[src/rtl/match_controller_pkg.sv]
`default_nettype none
// ============================================================================
//  Module      : match_controller_pkg
//  Description : Shared constants for the round/match sequencer:
//                state encoding, match-winner codes and default timings.
//  Revision    : 1.0 - initial release
// ============================================================================
package match_controller_pkg;

  // FSM state encoding, visible on the state output port
  localparam logic [2:0] ST_IDLE       = 3'd0;
  localparam logic [2:0] ST_COUNTDOWN  = 3'd1;
  localparam logic [2:0] ST_FIGHT      = 3'd2;
  localparam logic [2:0] ST_ROUND_END  = 3'd3;
  localparam logic [2:0] ST_MATCH_OVER = 3'd4;

  // match_winner codes
  localparam logic [1:0] MW_NONE = 2'b00;
  localparam logic [1:0] MW_P1   = 2'b01;
  localparam logic [1:0] MW_P2   = 2'b10;

  // Default timings and series length
  localparam int DEF_ROUNDS_TO_WIN   = 2;
  localparam int DEF_COUNTDOWN_TICKS = 3;
  localparam int DEF_END_HOLD_TICKS  = 4;

  // round_num never advances past this round
  localparam logic [1:0] MAX_ROUND = 2'd3;

endpackage : match_controller_pkg
`default_nettype wire

[src/rtl/match_controller_tick_down_counter.sv]
`default_nettype none
// ============================================================================
//  Module      : tick_down_counter
//  Description : 4-bit loadable down-counter advanced by a tick enable.
//                hit_one_o flags the value from which the next tick expires.
//  Revision    : 1.0 - initial release
// ============================================================================
module tick_down_counter (
  input  logic       clk_i,
  input  logic       rst_i,
  input  logic       load_i,
  input  logic [3:0] load_val_i,
  input  logic       dec_i,
  output logic [3:0] count_o,
  output logic       hit_one_o
);

  logic [3:0] count_q;

  // Load has priority over decrement; the counter never wraps below zero
  always_ff @(posedge clk_i) begin
    if (rst_i) begin
      count_q <= 4'd0;
    end else if (load_i) begin
      count_q <= load_val_i;
    end else if (dec_i && (count_q != 4'd0)) begin
      count_q <= count_q - 4'd1;
    end
  end

  assign count_o   = count_q;
  assign hit_one_o = (count_q == 4'd1);

endmodule : tick_down_counter
`default_nettype wire

[src/rtl/match_controller.sv]
`default_nettype none
// ============================================================================
//  Module      : match_controller
//  Description : Round/match sequencer for the fighting game. Runs the
//                pre-round countdown, opens the fight window, scores rounds
//                and declares the winner of a best-of-N series.
//  Revision    : 1.0 - initial release
// ============================================================================
module match_controller
  import match_controller_pkg::*;
#(
  parameter int ROUNDS_TO_WIN   = DEF_ROUNDS_TO_WIN,
  parameter int COUNTDOWN_TICKS = DEF_COUNTDOWN_TICKS,
  parameter int END_HOLD_TICKS  = DEF_END_HOLD_TICKS
) (
  input  logic       clock,
  input  logic       reset,
  input  logic       tick,
  input  logic       start,
  input  logic       winner1,
  input  logic       winner2,
  output logic       round_reset,
  output logic       fight_en,
  output logic [2:0] state,
  output logic [3:0] countdown,
  output logic [1:0] round_num,
  output logic [1:0] score1,
  output logic [1:0] score2,
  output logic [1:0] match_winner
);

  localparam logic [1:0] c_RTW  = 2'(ROUNDS_TO_WIN);
  localparam logic [3:0] c_CD   = 4'(COUNTDOWN_TICKS);
  localparam logic [3:0] c_HOLD = 4'(END_HOLD_TICKS);

  logic [2:0] state_q, state_d;
  logic       start_q;
  logic [1:0] round_q, round_d;
  logic [1:0] score1_q, score1_d;
  logic [1:0] score2_q, score2_d;
  logic [1:0] mw_q, mw_d;
  logic       draw_q, draw_d;

  logic       w_start_rise;
  logic       w_cd_load, w_cd_dec, w_cd_hit_one;
  logic       w_hold_load, w_hold_dec, w_hold_hit_one;
  logic [3:0] w_cd_count, w_hold_count;

  assign w_start_rise = start & ~start_q;

  // Pre-round countdown, shown on the countdown output
  tick_down_counter u_countdown (
    .clk_i      (clock),
    .rst_i      (reset),
    .load_i     (w_cd_load),
    .load_val_i (c_CD),
    .dec_i      (w_cd_dec),
    .count_o    (w_cd_count),
    .hit_one_o  (w_cd_hit_one)
  );

  // Round-end result hold timer
  tick_down_counter u_hold (
    .clk_i      (clock),
    .rst_i      (reset),
    .load_i     (w_hold_load),
    .load_val_i (c_HOLD),
    .dec_i      (w_hold_dec),
    .count_o    (w_hold_count),
    .hit_one_o  (w_hold_hit_one)
  );

  // State register plus score/round bookkeeping and start edge detector
  always_ff @(posedge clock) begin
    if (reset) begin
      state_q  <= ST_IDLE;
      start_q  <= 1'b0;
      round_q  <= 2'd1;
      score1_q <= 2'd0;
      score2_q <= 2'd0;
      mw_q     <= MW_NONE;
      draw_q   <= 1'b0;
    end else begin
      state_q  <= state_d;
      start_q  <= start;
      round_q  <= round_d;
      score1_q <= score1_d;
      score2_q <= score2_d;
      mw_q     <= mw_d;
      draw_q   <= draw_d;
    end
  end

  // Next-state logic: transitions, counter control and score updates
  always_comb begin
    state_d     = state_q;
    round_d     = round_q;
    score1_d    = score1_q;
    score2_d    = score2_q;
    mw_d        = mw_q;
    draw_d      = draw_q;
    w_cd_load   = 1'b0;
    w_cd_dec    = 1'b0;
    w_hold_load = 1'b0;
    w_hold_dec  = 1'b0;

    case (state_q)
      ST_IDLE, ST_MATCH_OVER: begin
        // A new match starts from either resting state
        if (w_start_rise) begin
          state_d   = ST_COUNTDOWN;
          w_cd_load = 1'b1;
          round_d   = 2'd1;
          score1_d  = 2'd0;
          score2_d  = 2'd0;
          mw_d      = MW_NONE;
          draw_d    = 1'b0;
        end
      end

      ST_COUNTDOWN: begin
        if (tick) begin
          w_cd_dec = 1'b1;
          if (w_cd_hit_one) begin
            state_d = ST_FIGHT;
          end
        end
      end

      ST_FIGHT: begin
        // Either flag ends the round; both together is a double KO (draw)
        if (winner1 | winner2) begin
          state_d     = ST_ROUND_END;
          w_hold_load = 1'b1;
          draw_d      = winner1 & winner2;
          if (winner1 && !winner2 && (score1_q != c_RTW)) begin
            score1_d = score1_q + 2'd1;
          end
          if (winner2 && !winner1 && (score2_q != c_RTW)) begin
            score2_d = score2_q + 2'd1;
          end
        end
      end

      ST_ROUND_END: begin
        if (tick && (w_hold_count != 4'd0)) begin
          w_hold_dec = 1'b1;
          if (w_hold_hit_one) begin
            if (score1_q == c_RTW) begin
              state_d = ST_MATCH_OVER;
              mw_d    = MW_P1;
            end else if (score2_q == c_RTW) begin
              state_d = ST_MATCH_OVER;
              mw_d    = MW_P2;
            end else begin
              // A drawn round is replayed under the same round number
              state_d   = ST_COUNTDOWN;
              w_cd_load = 1'b1;
              if (!draw_q && (round_q != MAX_ROUND)) begin
                round_d = round_q + 2'd1;
              end
            end
          end
        end
      end

      default: begin
        state_d = ST_IDLE;
      end
    endcase
  end

  // Output decode, driven purely from registered state
  always_comb begin
    round_reset = (state_q != ST_FIGHT);
    fight_en    = (state_q == ST_FIGHT);
  end

  assign state        = state_q;
  assign countdown    = w_cd_count;
  assign round_num    = round_q;
  assign score1       = score1_q;
  assign score2       = score2_q;
  assign match_winner = mw_q;

endmodule : match_controller
`default_nettype wire

[config.mk]
export PLATFORM = asap7
export DESIGN_NAME = match_controller
export DESIGN_NICKNAME = d
export VERILOG_FILES = /design/src/rtl/match_controller_pkg.sv /design/src/rtl/match_controller_tick_down_counter.sv /design/src/rtl/match_controller.sv
export SDC_FILE = /design/constraint.sdc
export NUM_CORES = 1
export LEC_CHECK = 0
export BUFFER_PORTS_ARGS = -buffer_cell BUFx2_ASAP7_75t_R
export CAP_MARGIN = 20
export CORE_ASPECT_RATIO = 0.5
export CORE_MARGIN = 1.5
export CORE_UTILIZATION = 45
export CORNER = BC
export CTS_CLUSTER_SIZE = 16
export DETAILED_ROUTE_END_ITERATION = 8
export GPL_ROUTABILITY_DRIVEN = 0
export HOLD_SLACK_MARGIN = 12.0
export PLACE_DENSITY_LB_ADDON = 0.12
export SKIP_CTS_REPAIR_TIMING = 1
export SKIP_LAST_GASP = 1
export SYNTH_ARGS = -nofsm -noshare
export SYNTH_HDL_FRONTEND = slang
export SYNTH_HIERARCHICAL = 1
export SYNTH_MINIMUM_KEEP_SIZE = 0
export SYNTH_SLANG_ARGS = --single-unit
export TNS_END_PERCENT = 20
[constraint.sdc]
# times in ps, capacitances in fF
create_clock -name clock -period 250 [get_ports clock]
set_input_delay 25 -clock clock [delete_from_list [all_inputs] [get_ports clock]]
set_output_delay 25 -clock clock [all_outputs]
set_load 0.5 [all_outputs]
==> results.sh, run 1 <==
export IMPL_critPathCaptureType="flip-flop"
export IMPL_core_area_sq_um=40.12
export IMPL_cp_start_kind="flip-flop"
export IMPL_grt_max_degree=15
export IMPL_numClockSinks=21
export IMPL_hold_viol_final=0
export IMPL_fmax_mhz=4827
export IMPL_hold_class="in -> reg"
export IMPL_die_x_um=12.30
export IMPL_slowest_stage="DFFHQNx1"
export IMPL_synth_ff_type="DFFHQNx1"
export IMPL_setup_ws_ps=42.84
export IMPL_fin_skew_ps=4.331
export IMPL_wl_m3_um=163
export IMPL_status="completed"
export IMPL_overflow=0
export IMPL_drc=0
export IMPL_clock_path_buffers=2
export IMPL_worstPathArrival_ps=235
export IMPL_detail_route_antenna_nets=0
export IMPL_cts_made_buffers=3
export IMPL_port_buffers=22
export IMPL_reg2reg_from="state[0]$_SDFFE_PP0P_"
export IMPL_syn_inst=166
export IMPL_p_per_area_mw_per_mm2=23520
export IMPL_clk_pin_slew_ps=29
export IMPL_hold_depth=2
export IMPL_num_vias=1555
export IMPL_r2r_cells=7
export IMPL_syn_to_final_growth_pct=15.96
export IMPL_wl_um=368
export IMPL_routedWlPerCell_um=1.600
export IMPL_place_ws_ps=44.02
export IMPL_reg2reg_slack_ps=43
export IMPL_drtIter0Drc=29
export IMPL_slew_headroom_pct=79.97
export IMPL_cts_max_level=1
export IMPL_rsz0062_at_grt="no"
export IMPL_diodes=0
export IMPL_wl_m2_um=151
export IMPL_m4_wirelength_um=41
export IMPL_synthArstFlopShare_pct=0
export IMPL_cts_root_buf="BUFx2"
export IMPL_finalCritPeriodShare_pct=82.87
export IMPL_grt_first_pass_wirelength_um=612
export IMPL_grt_usage_pct=4.933
export IMPL_dr_pass1_iters=3
export IMPL_drive_above_1_share_pct=32.83
export IMPL_leakage_nw=14.19
export IMPL_placementRows=16
export IMPL_crit_type="reg -> reg"
export IMPL_die_height_um=7.650
export IMPL_cts_tree="done"
export IMPL_num_io_pins=23
export IMPL_setup_tns_ps=0
export IMPL_drv_slew=0
export IMPL_ir_drop_mv=6.247
export IMPL_cpMostUsedCell="AND3x1"
export IMPL_grt_pass1_vias=1382
export IMPL_start_util_pct=48.51
export IMPL_yosysSeqAreaShare_pct=31.46
export IMPL_worst_pin_slew_ps=64.10
export IMPL_fin_crit_ps=207.2
export IMPL_whs_endpoint="score1[0]$_SDFFE_PP0P_"
export IMPL_syn_area_per_cell_sq_um=0.1173
export IMPL_path_cells="INVx4 > AND3x1 > AND3x1 > AND3x4 > AND3x1 > OA21x2 > OA21x2"
export IMPL_power_total_mw=0.5309
export IMPL_synth_warnings=34
export IMPL_die_area_sq_um=94.10
export IMPL_cp_data_required_time_ps=278
export IMPL_cp_slowest_stage_delay_ps=49
export IMPL_worstHoldStart="reset"
export IMPL_ys_types=33
export IMPL_syn_area_sq_um=19.46
export IMPL_r2r_end="u_hold/count_o[2]$_SDFFE_PP0P_"
export IMPL_maxCapViolCount=0
export IMPL_nets=205
export IMPL_clock_latency_ps=37
export IMPL_viasPerCell=6.761
export IMPL_ys_ff_latch=21
export IMPL_setup_violations=0
export IMPL_worstPathMaxFanout=8
export IMPL_dp_hpwl_um=279.5
[where the power goes]
part | total, mW | internal [mW] | switching [mW]
registers | 0.185 | 0.162 | 0.0234
clock network | 0.0844 | 0.0434 | 0.0410
logic | 0.261 | 0.128 | 0.133
total | 0.531 | 0.334 | 0.197
[how the worst max path moves through the flow]
stage	start	end	slack, ps	cells after the start
4_1_cts	state[0]$_SDFFE_PP0P_	u_hold/count_o[2]$_SDFFE_PP0P_	44	7
6_report	state[0]$_SDFFE_PP0P_	u_hold/count_o[2]$_SDFFE_PP0P_	43	7
5_1_grt	state[0]$_SDFFE_PP0P_	u_hold/count_o[2]$_SDFFE_PP0P_	37	7
3_5_place_dp	state[0]$_SDFFE_PP0P_	u_hold/count_o[2]$_SDFFE_PP0P_	44	7
2_1_floorplan	state[1]$_SDFFE_PP0P_	u_hold/count_o[2]$_SDFFE_PP0P_	35	8
3_3_place_gp	state[0]$_SDFFE_PP0P_	u_hold/count_o[2]$_SDFFE_PP0P_	44	7
[area by class of cell]
cell class | count | area (sq um)
fillers | 228 | 17.55
multi-input cells | 103 | 11.02
flip-flops and latches | 21 | 6.124
repair buffers | 28 | 2.114
inverters | 34 | 1.575
well taps | 32 | 0.9331
clock buffers | 4 | 0.4520
tie cells | 8 | 0.3499
[cell families after synthesis]
group	after synthesis	share of synthesized area [%]
compound gates	43	25.99
buf+inv	40	11.46
flops	21	31.46
other cells	2	0.4494
simple gates	60	30.64
[state kept, by name, indices dropped and copies added (netlist names)]
register,cells
score2,2
score1,2
round_num,2
start_q,1
draw_q,1
match_winner,2
u_hold/count_o,4
u_countdown/count_o,4
state,3
[Yosys cell counts, types with 4 or more instances]
master | instances | area [sq um]
INVx1 | 31 | 1.356
DFFHQNx1 | 21 | 6.124
AND3x1 | 10 | 0.8748
NAND2x1 | 10 | 0.8748
OA21x2 | 9 | 0.9185
OR3x1 | 9 | 0.7873
AND4x1 | 8 | 0.8165
AOI21x1 | 7 | 0.8165
AO21x1 | 6 | 0.5249
AND2x2 | 5 | 0.4374
NOR2x1 | 5 | 0.4374
OA211x2 | 5 | 0.5832
OAI21x1 | 5 | 0.5832
AND4x2 | 4 | 0.4666
AO32x1 | 4 | 0.4666
[worst max-delay path, delay by kind of cell, from the launching register on]
kind                   cells  cell delay, ps
AO/OA/AOI/OAI              2              31
AND/OR/NAND/NOR            4             107
buffers and inverters      1              11
flip-flops                 1              49
[cell usage in the layout, fill, tap and decap left out]
cell type and count:
BUFx3 5, AOI211x1 2, TIELOx1 5, OA211x2 5
OR3x1 9, INVx2 1, AO33x2 2, OA221x2 1
OA33x2 1, AND4x1 8, AOI21x1 7, DFFHQNx1 21
AND3x4 2, OR4x1 1, TIEHIx1 3, AND3x1 10
INVx4 1, AND5x1 3, OR2x2 1, AND2x2 5
NOR3x1 1, AO32x1 4, AO21x1 6, AOI22x1 1
AND4x2 4, OA21x2 9, NOR2x1 5, OAI21x1 5
NAND2x1 10, NAND3x1 1, BUFx12 1, INVx3 1
INVx1 31, BUFx2 26
[metal layers]
layer / part of all wire (%) / vias up / global-route usage (%)
M1: - / 639 / -
M2: 41 / 812 / 11.45
M3: 44 / 88 / 8.844
M4: 11 / 16 / 2.714
M5: 3.0 / 0 / 1.083
M6: 0 / 0 / 0
M7: 0 / - / 0
[through the flow]
| stage | instances | area, sq um | hold WS (ps) | utilization [%] |
|---|---|---|---|---|
| floorplan | 172 | 19.73 | 19.81 | - |
| global placement | 225 | 22.05 | 42.94 | 54.94 |
| detailed placement | 225 | 22.05 | 43.21 | 54.94 |
| CTS | 229 | 22.50 | 1.440 | 56.07 |
| global route | 230 | 22.57 | 12.24 | 56.25 |
| finish | 230 | 22.57 | 12.86 | 56.25 |
Note: power is estimated with default switching activity, not from simulation.
==> run 2, diff against run 1 <==
- ABC_AREA: default -> 1
- clock period: 250 -> 220 ps (I/O delays scaled with it)
==> results.sh, run 2 <==
export IMPL_rsz0062_at_grt="no"
export IMPL_p_comb_share_pct=61.6
export IMPL_reg2reg_slack_ps=19
export IMPL_wl_um=426
export IMPL_hold_class="in -> reg"
export IMPL_p_int_mw=0.4101
export IMPL_layout_common_cells="INVx1 (31), BUFx2 (31), AOI21x1 (30)"
export IMPL_wl_m3_um=201
export IMPL_grt_first_pass_wirelength_um=725
export IMPL_cts_max_level=1
export IMPL_port_buffers=22
export IMPL_cts_tree="done"
export IMPL_syn_inst=210
export IMPL_clock_path_buffers=2
export IMPL_power_total_mw=0.8035
export IMPL_nets=257
export IMPL_grt_pass1_vias=1663
export IMPL_crit_type="reg -> reg"
export IMPL_setup_tns_ps=0
export IMPL_swShare_pct=48.95
export IMPL_numClockSinks=21
export IMPL_worstPathMaxFanout=5
export IMPL_drc=0
export IMPL_num_vias=1717
export IMPL_grt_usage_pct=4.948
export IMPL_dr_pass1_iters=2
export IMPL_core_area_sq_um=53.74
export IMPL_cts_made_buffers=3
export IMPL_syn_to_final_growth_pct=15.57
export IMPL_detail_route_antenna_nets=0
export IMPL_worstPathArrival_ps=230
export IMPL_clk_pin_slew_ps=28
export IMPL_syn_area_per_cell_sq_um=0.1186
export IMPL_top_layer="M5"
export IMPL_ys_top_cells_by_count="INVx1 (32), AOI21x1 (30), DFFHQNx1 (21), OAI21x1 (21), NAND2x1 (17)"
export IMPL_cts_root_buf="BUFx2"
export IMPL_synth_top_cell_by_area="DFFHQNx1"
export IMPL_dpl_cell_count=279
export IMPL_clkPwrFrac_pct=8.9
export IMPL_fin_crit_ps=200.8
export IMPL_leakage_nw=18.04
export IMPL_m4_wirelength_um=26
export IMPL_worst_pin_slew_ps=61.51
export IMPL_ir_drop_mv=9.456
export IMPL_slew_headroom_pct=80.78
export IMPL_ys_ff_latch=21
export IMPL_p_per_area_mw_per_mm2=27920
export IMPL_post_route_util_pct=53.55
export IMPL_dp_hpwl_um=361.2
export IMPL_setup_violations=0
export IMPL_synthArstFlopShare_pct=0
export IMPL_viasPerCell=5.962
export IMPL_cp_data_required_time_ps=249
export IMPL_cp_start_kind="flip-flop"
export IMPL_die_x_um=13.52
export IMPL_die_area_sq_um=111.7
export IMPL_status="completed"
export IMPL_die_height_um=8.260
export IMPL_yosysSeqAreaShare_pct=24.59
export IMPL_ys_types=32
export IMPL_drtIter0Drc=30
export IMPL_syn_area_sq_um=24.90
export IMPL_fin_skew_ps=2.923
export IMPL_dpl_instance_area_sq_um=28.12
export IMPL_hold_viol_final=0
export IMPL_num_io_pins=23
export IMPL_grt_max_degree=12
export IMPL_critPathCaptureType="flip-flop"
export IMPL_yosysMostFrequentCell="INVx1"
export IMPL_instances_no_fill=288
export IMPL_clock_latency_ps=35
export IMPL_overflow=0
export IMPL_fmax_mhz=4981
export IMPL_fin_area_sq_um=28.78
export IMPL_synth_warnings=34
export IMPL_p_seq_share_pct=29.5
export IMPL_placementRows=19
export IMPL_synth_ff_type="DFFHQNx1"
export IMPL_diodes=0
export IMPL_start_util_pct=46.34
export IMPL_yosysTopAreaCellShare_pct=24.59
export IMPL_finalCritPeriodShare_pct=91.26
export IMPL_yosys_top_cells_area="DFFHQNx1 (25%), AOI21x1 (14%), OAI21x1 (9.8%), NAND3x1 (8.4%), NAND2x1 (6.0%)"
export IMPL_drv_slew=0
export IMPL_drive_above_1_share_pct=33.20
export IMPL_p_switching_mw=0.3933
export IMPL_wl_m2_um=179
export IMPL_routedWlPerCell_um=1.479
export IMPL_maxCapViolCount=0
## run 2: cell types whose count changed after synthesis, sizes merged, moves of 10 or more
cell and change:
AOI21 +23, NAND2 +11, NAND3 +13, INV +10
AND4 -12, OAI21 +16, NOR2 +13
## run 2: worst max-delay path: stages (launching register included)
cell and delay, ps:
DFFHQNx1 49, AND2x2 20, AND3x1 21, INVx1 8, AOI211x1 14, AO21x1 22, BUFx3 20, AOI21x1 8
AOI21x1 13, NOR2x2 10, NOR2x2 7
## run 2: path summary, 6_finish.rpt
path | from | end | cells after the start
hold / removal | reset | u_hold/count_o[2]$_SDFFE_PP0P_ | 3
setup reg to reg | u_hold/count_o[2]$_SDFFE_PP0P_ | u_countdown/count_o[3]$_SDFFE_PP0P_ | 10
setup / recovery | u_hold/count_o[2]$_SDFFE_PP0P_ | u_countdown/count_o[3]$_SDFFE_PP0P_ | 10
hold reg to reg | round_num[1]$_SDFFE_PP0P_ | round_num[1]$_SDFFE_PP0P_ | 1
## run 2: cells by family (layout without fill, tap and decap cells)
kind of cell	Yosys count	after routing	synth area share [%]
and+or+nand+nor	75	75	34.54
AOI/OAI and AO/OA	59	59	27.40
DFF	21	21	24.59
buffers and inverters	51	85	11.83
other	2	8	0.3513
xor gates and xnor gates	2	2	1.288
## run 2: power by group through the flow
stage | registers, mW | clock network, mW | logic (mW)
2_1_floorplan | 0.233 | 0 | 0.446
3_3_place_gp | 0.243 | 0 | 0.496
3_5_place_dp | 0.243 | 0 | 0.497
4_1_cts | 0.237 | 0.0730 | 0.498
5_1_grt | 0.240 | 0.0760 | 0.521
6_report | 0.237 | 0.0716 | 0.495
## run 2: per-stage QoR
stage / worst slack [ps] / hold WS [ps]
floorplan: 1.430 / 16.73
global route: 9.579 / 14.72
global placement: 20.47 / 37.92
finish: 19.23 / 11.88
detailed placement: 17.60 / 38.27
CTS: 19.16 / -2.834
## run 2: layout make-up
class	instances	area [sq um]
Fill cell	301	24.96
Timing Repair Buffer	37	2.843
Sequential cell	21	6.153
Multi-Input combinational cell	136	15.75
Clock buffer	4	0.2916
Tie cell	8	0.3499
Inverter	44	2.289
Tap cell	38	1.108
## run 2: layer usage
metal  vias up  global-route usage (%)
M2         909                   11.14
M5           0                   1.665
M6           0                       0
M4          19                   1.361
M3          53                   9.843
M7           -                       0
M1         736                       -
==> run 3, diff against run 2 <==
- clock period: 220 -> 260 ps (I/O delays scaled with it)
==> results.sh, run 3 (same netlist as run 2, synthesis figures left out) <==
export IMPL_grt_pass1_vias=1636
export IMPL_multi_input_area_sq_um=15.75
export IMPL_worstPathMaxFanout=6
export IMPL_clock_latency_ps=37
export IMPL_ir_drop_mv=8.557
export IMPL_clk_pin_slew_ps=31
export IMPL_cp_top_family="compound AO/OA/AOI/OAI gates"
export IMPL_grt_usage_pct=5.024
export IMPL_wl_um=427
export IMPL_r2r_cells=9
export IMPL_routedWlPerCell_um=1.530
export IMPL_grt_first_pass_wirelength_um=741
export IMPL_leakage_nw=17.27
export IMPL_cp_data_required_time_ps=286
export IMPL_fin_crit_ps=226.2
export IMPL_hold_viol_final=0
export IMPL_cts_tree="done"
export IMPL_power_total_mw=0.6945
export IMPL_critPathCaptureType="flip-flop"
export IMPL_seqCellArea_sq_um=6.124
export IMPL_nets=248
export IMPL_cts_root_buf="BUFx2"
export IMPL_die_x_um=13.52
export IMPL_layout_common_cells="INVx1 (32), AOI21x1 (30), BUFx2 (28)"
export IMPL_maxCapViolCount=0
export IMPL_grt_max_degree=18
export IMPL_dr_pass1_iters=2
export IMPL_core_area_sq_um=53.74
export IMPL_final_common_cell="INVx1"
export IMPL_p_per_area_mw_per_mm2=24690
export IMPL_clock_path_buffers=2
export IMPL_setup_ws_ps=33.85
export IMPL_hold_depth=3
export IMPL_timing_hold_ws_ps=11.29
export IMPL_drtIter0Drc=11
export IMPL_fillers=308
export IMPL_cpMostUsedCell="INVx1"
export IMPL_post_route_util_pct=52.33
export IMPL_worst_pin_slew_ps=75.30
export IMPL_cp_num_cells=9
export IMPL_detail_route_antenna_nets=0
export IMPL_finalCritPeriodShare_pct=86.98
export IMPL_placementRows=19
export IMPL_drc=0
export IMPL_rsz0062_at_grt="no"
export IMPL_slew_headroom_pct=76.47
export IMPL_dp_hpwl_um=357.8
export IMPL_cp_slowest_stage_delay_ps=56
export IMPL_hold_class="in -> reg"
export IMPL_overflow=0
export IMPL_slowest_stage="DFFHQNx1"
export IMPL_syn_to_final_growth_pct=12.94
export IMPL_start_util_pct=46.34
export IMPL_worstPathArrival_ps=252
export IMPL_viasPerCell=5.950
export IMPL_cts_max_level=1
export IMPL_num_io_pins=23
export IMPL_port_buffers=22
export IMPL_die_height_um=8.260
export IMPL_path_buf_inv=3
export IMPL_num_vias=1660
export IMPL_cts_made_buffers=3
export IMPL_drv_slew=0
export IMPL_status="completed"
export IMPL_cp_start_kind="flip-flop"
export IMPL_drive_above_1_share_pct=29.46
export IMPL_place_ws_ps=36.36
export IMPL_setup_tns_ps=0
export IMPL_path_cells="INVx1 > AND3x1 > INVx1 > AOI211x1 > AO21x1 > INVx2 > NAND2x2 > OAI21x1 > AOI21x1"
export IMPL_crit_type="reg -> reg"
export IMPL_diodes=0
export IMPL_fmax_mhz=4422
export IMPL_setup_violations=0
export IMPL_numClockSinks=21
export IMPL_die_area_sq_um=111.7
export IMPL_fin_skew_ps=3.753
[run 3: cell types whose count changed in the layout (fill, tap and decap cells not counted)]
cell      before  now
DFFHQNx2       2    0
INVx1         31   32
BUFx3         10    3
INVx3          2    1
BUFx2         31   28
DFFHQNx1      19   21
BUFx12         0    1
[run 3: final cells by class]
type,count,share of cell area (%)
Multi-Input combinational cell,136,55.99
Sequential cell,21,21.77
Inverter,44,8.035
Timing Repair Buffer,28,7.413
Tap cell,38,3.940
Clock buffer,4,1.607
Tie cell,8,1.244
[run 3: worst register-to-register path: stages, from the launching register on]
cell      delay [ps]
DFFHQNx1          56
INVx1             25
AND3x1            24
INVx1              8
AOI211x1          20
AO21x1            22
INVx2             17
NAND2x2           21
OAI21x1           12
AOI21x1           10
[run 3: path summary, 6_finish.rpt]
path | from | to | slack, ps
worst max register to register | u_hold/count_o[0]$_SDFFE_PP0P_ | u_countdown/count_o[2]$_SDFFE_PP0P_ | 34
worst max-delay path | u_hold/count_o[0]$_SDFFE_PP0P_ | u_countdown/count_o[2]$_SDFFE_PP0P_ | 34
worst min register to register | round_num[1]$_SDFFE_PP0P_ | round_num[1]$_SDFFE_PP0P_ | 40
worst min-delay path | winner2 | score1[1]$_SDFFE_PP0P_ | 11
[run 3: per-layer routing]
layer	routed length (um)	vias to the layer above	global-route usage [%]
M7	0	-	0
M6	0	0	0
M5	17	0	1.513
M4	19	19	1.325
M3	203	48	9.871
M2	186	875	11.65
M1	-	718	-
[run 3: power breakdown]
part           internal (mW)  switching [mW]
sequential             0.163          0.0385
clock                 0.0419          0.0430
combinational          0.156           0.253
total                  0.360           0.334
[run 3: through the flow]
| stage | instances | instance area (sq um) |
|---|---|---|
| final | 279 | 28.12 |
| after global routing | 279 | 28.12 |
| after CTS | 276 | 27.91 |
| after detailed placement | 272 | 27.45 |
| after global placement | 272 | 27.45 |
| after floorplan | 216 | 25.17 |
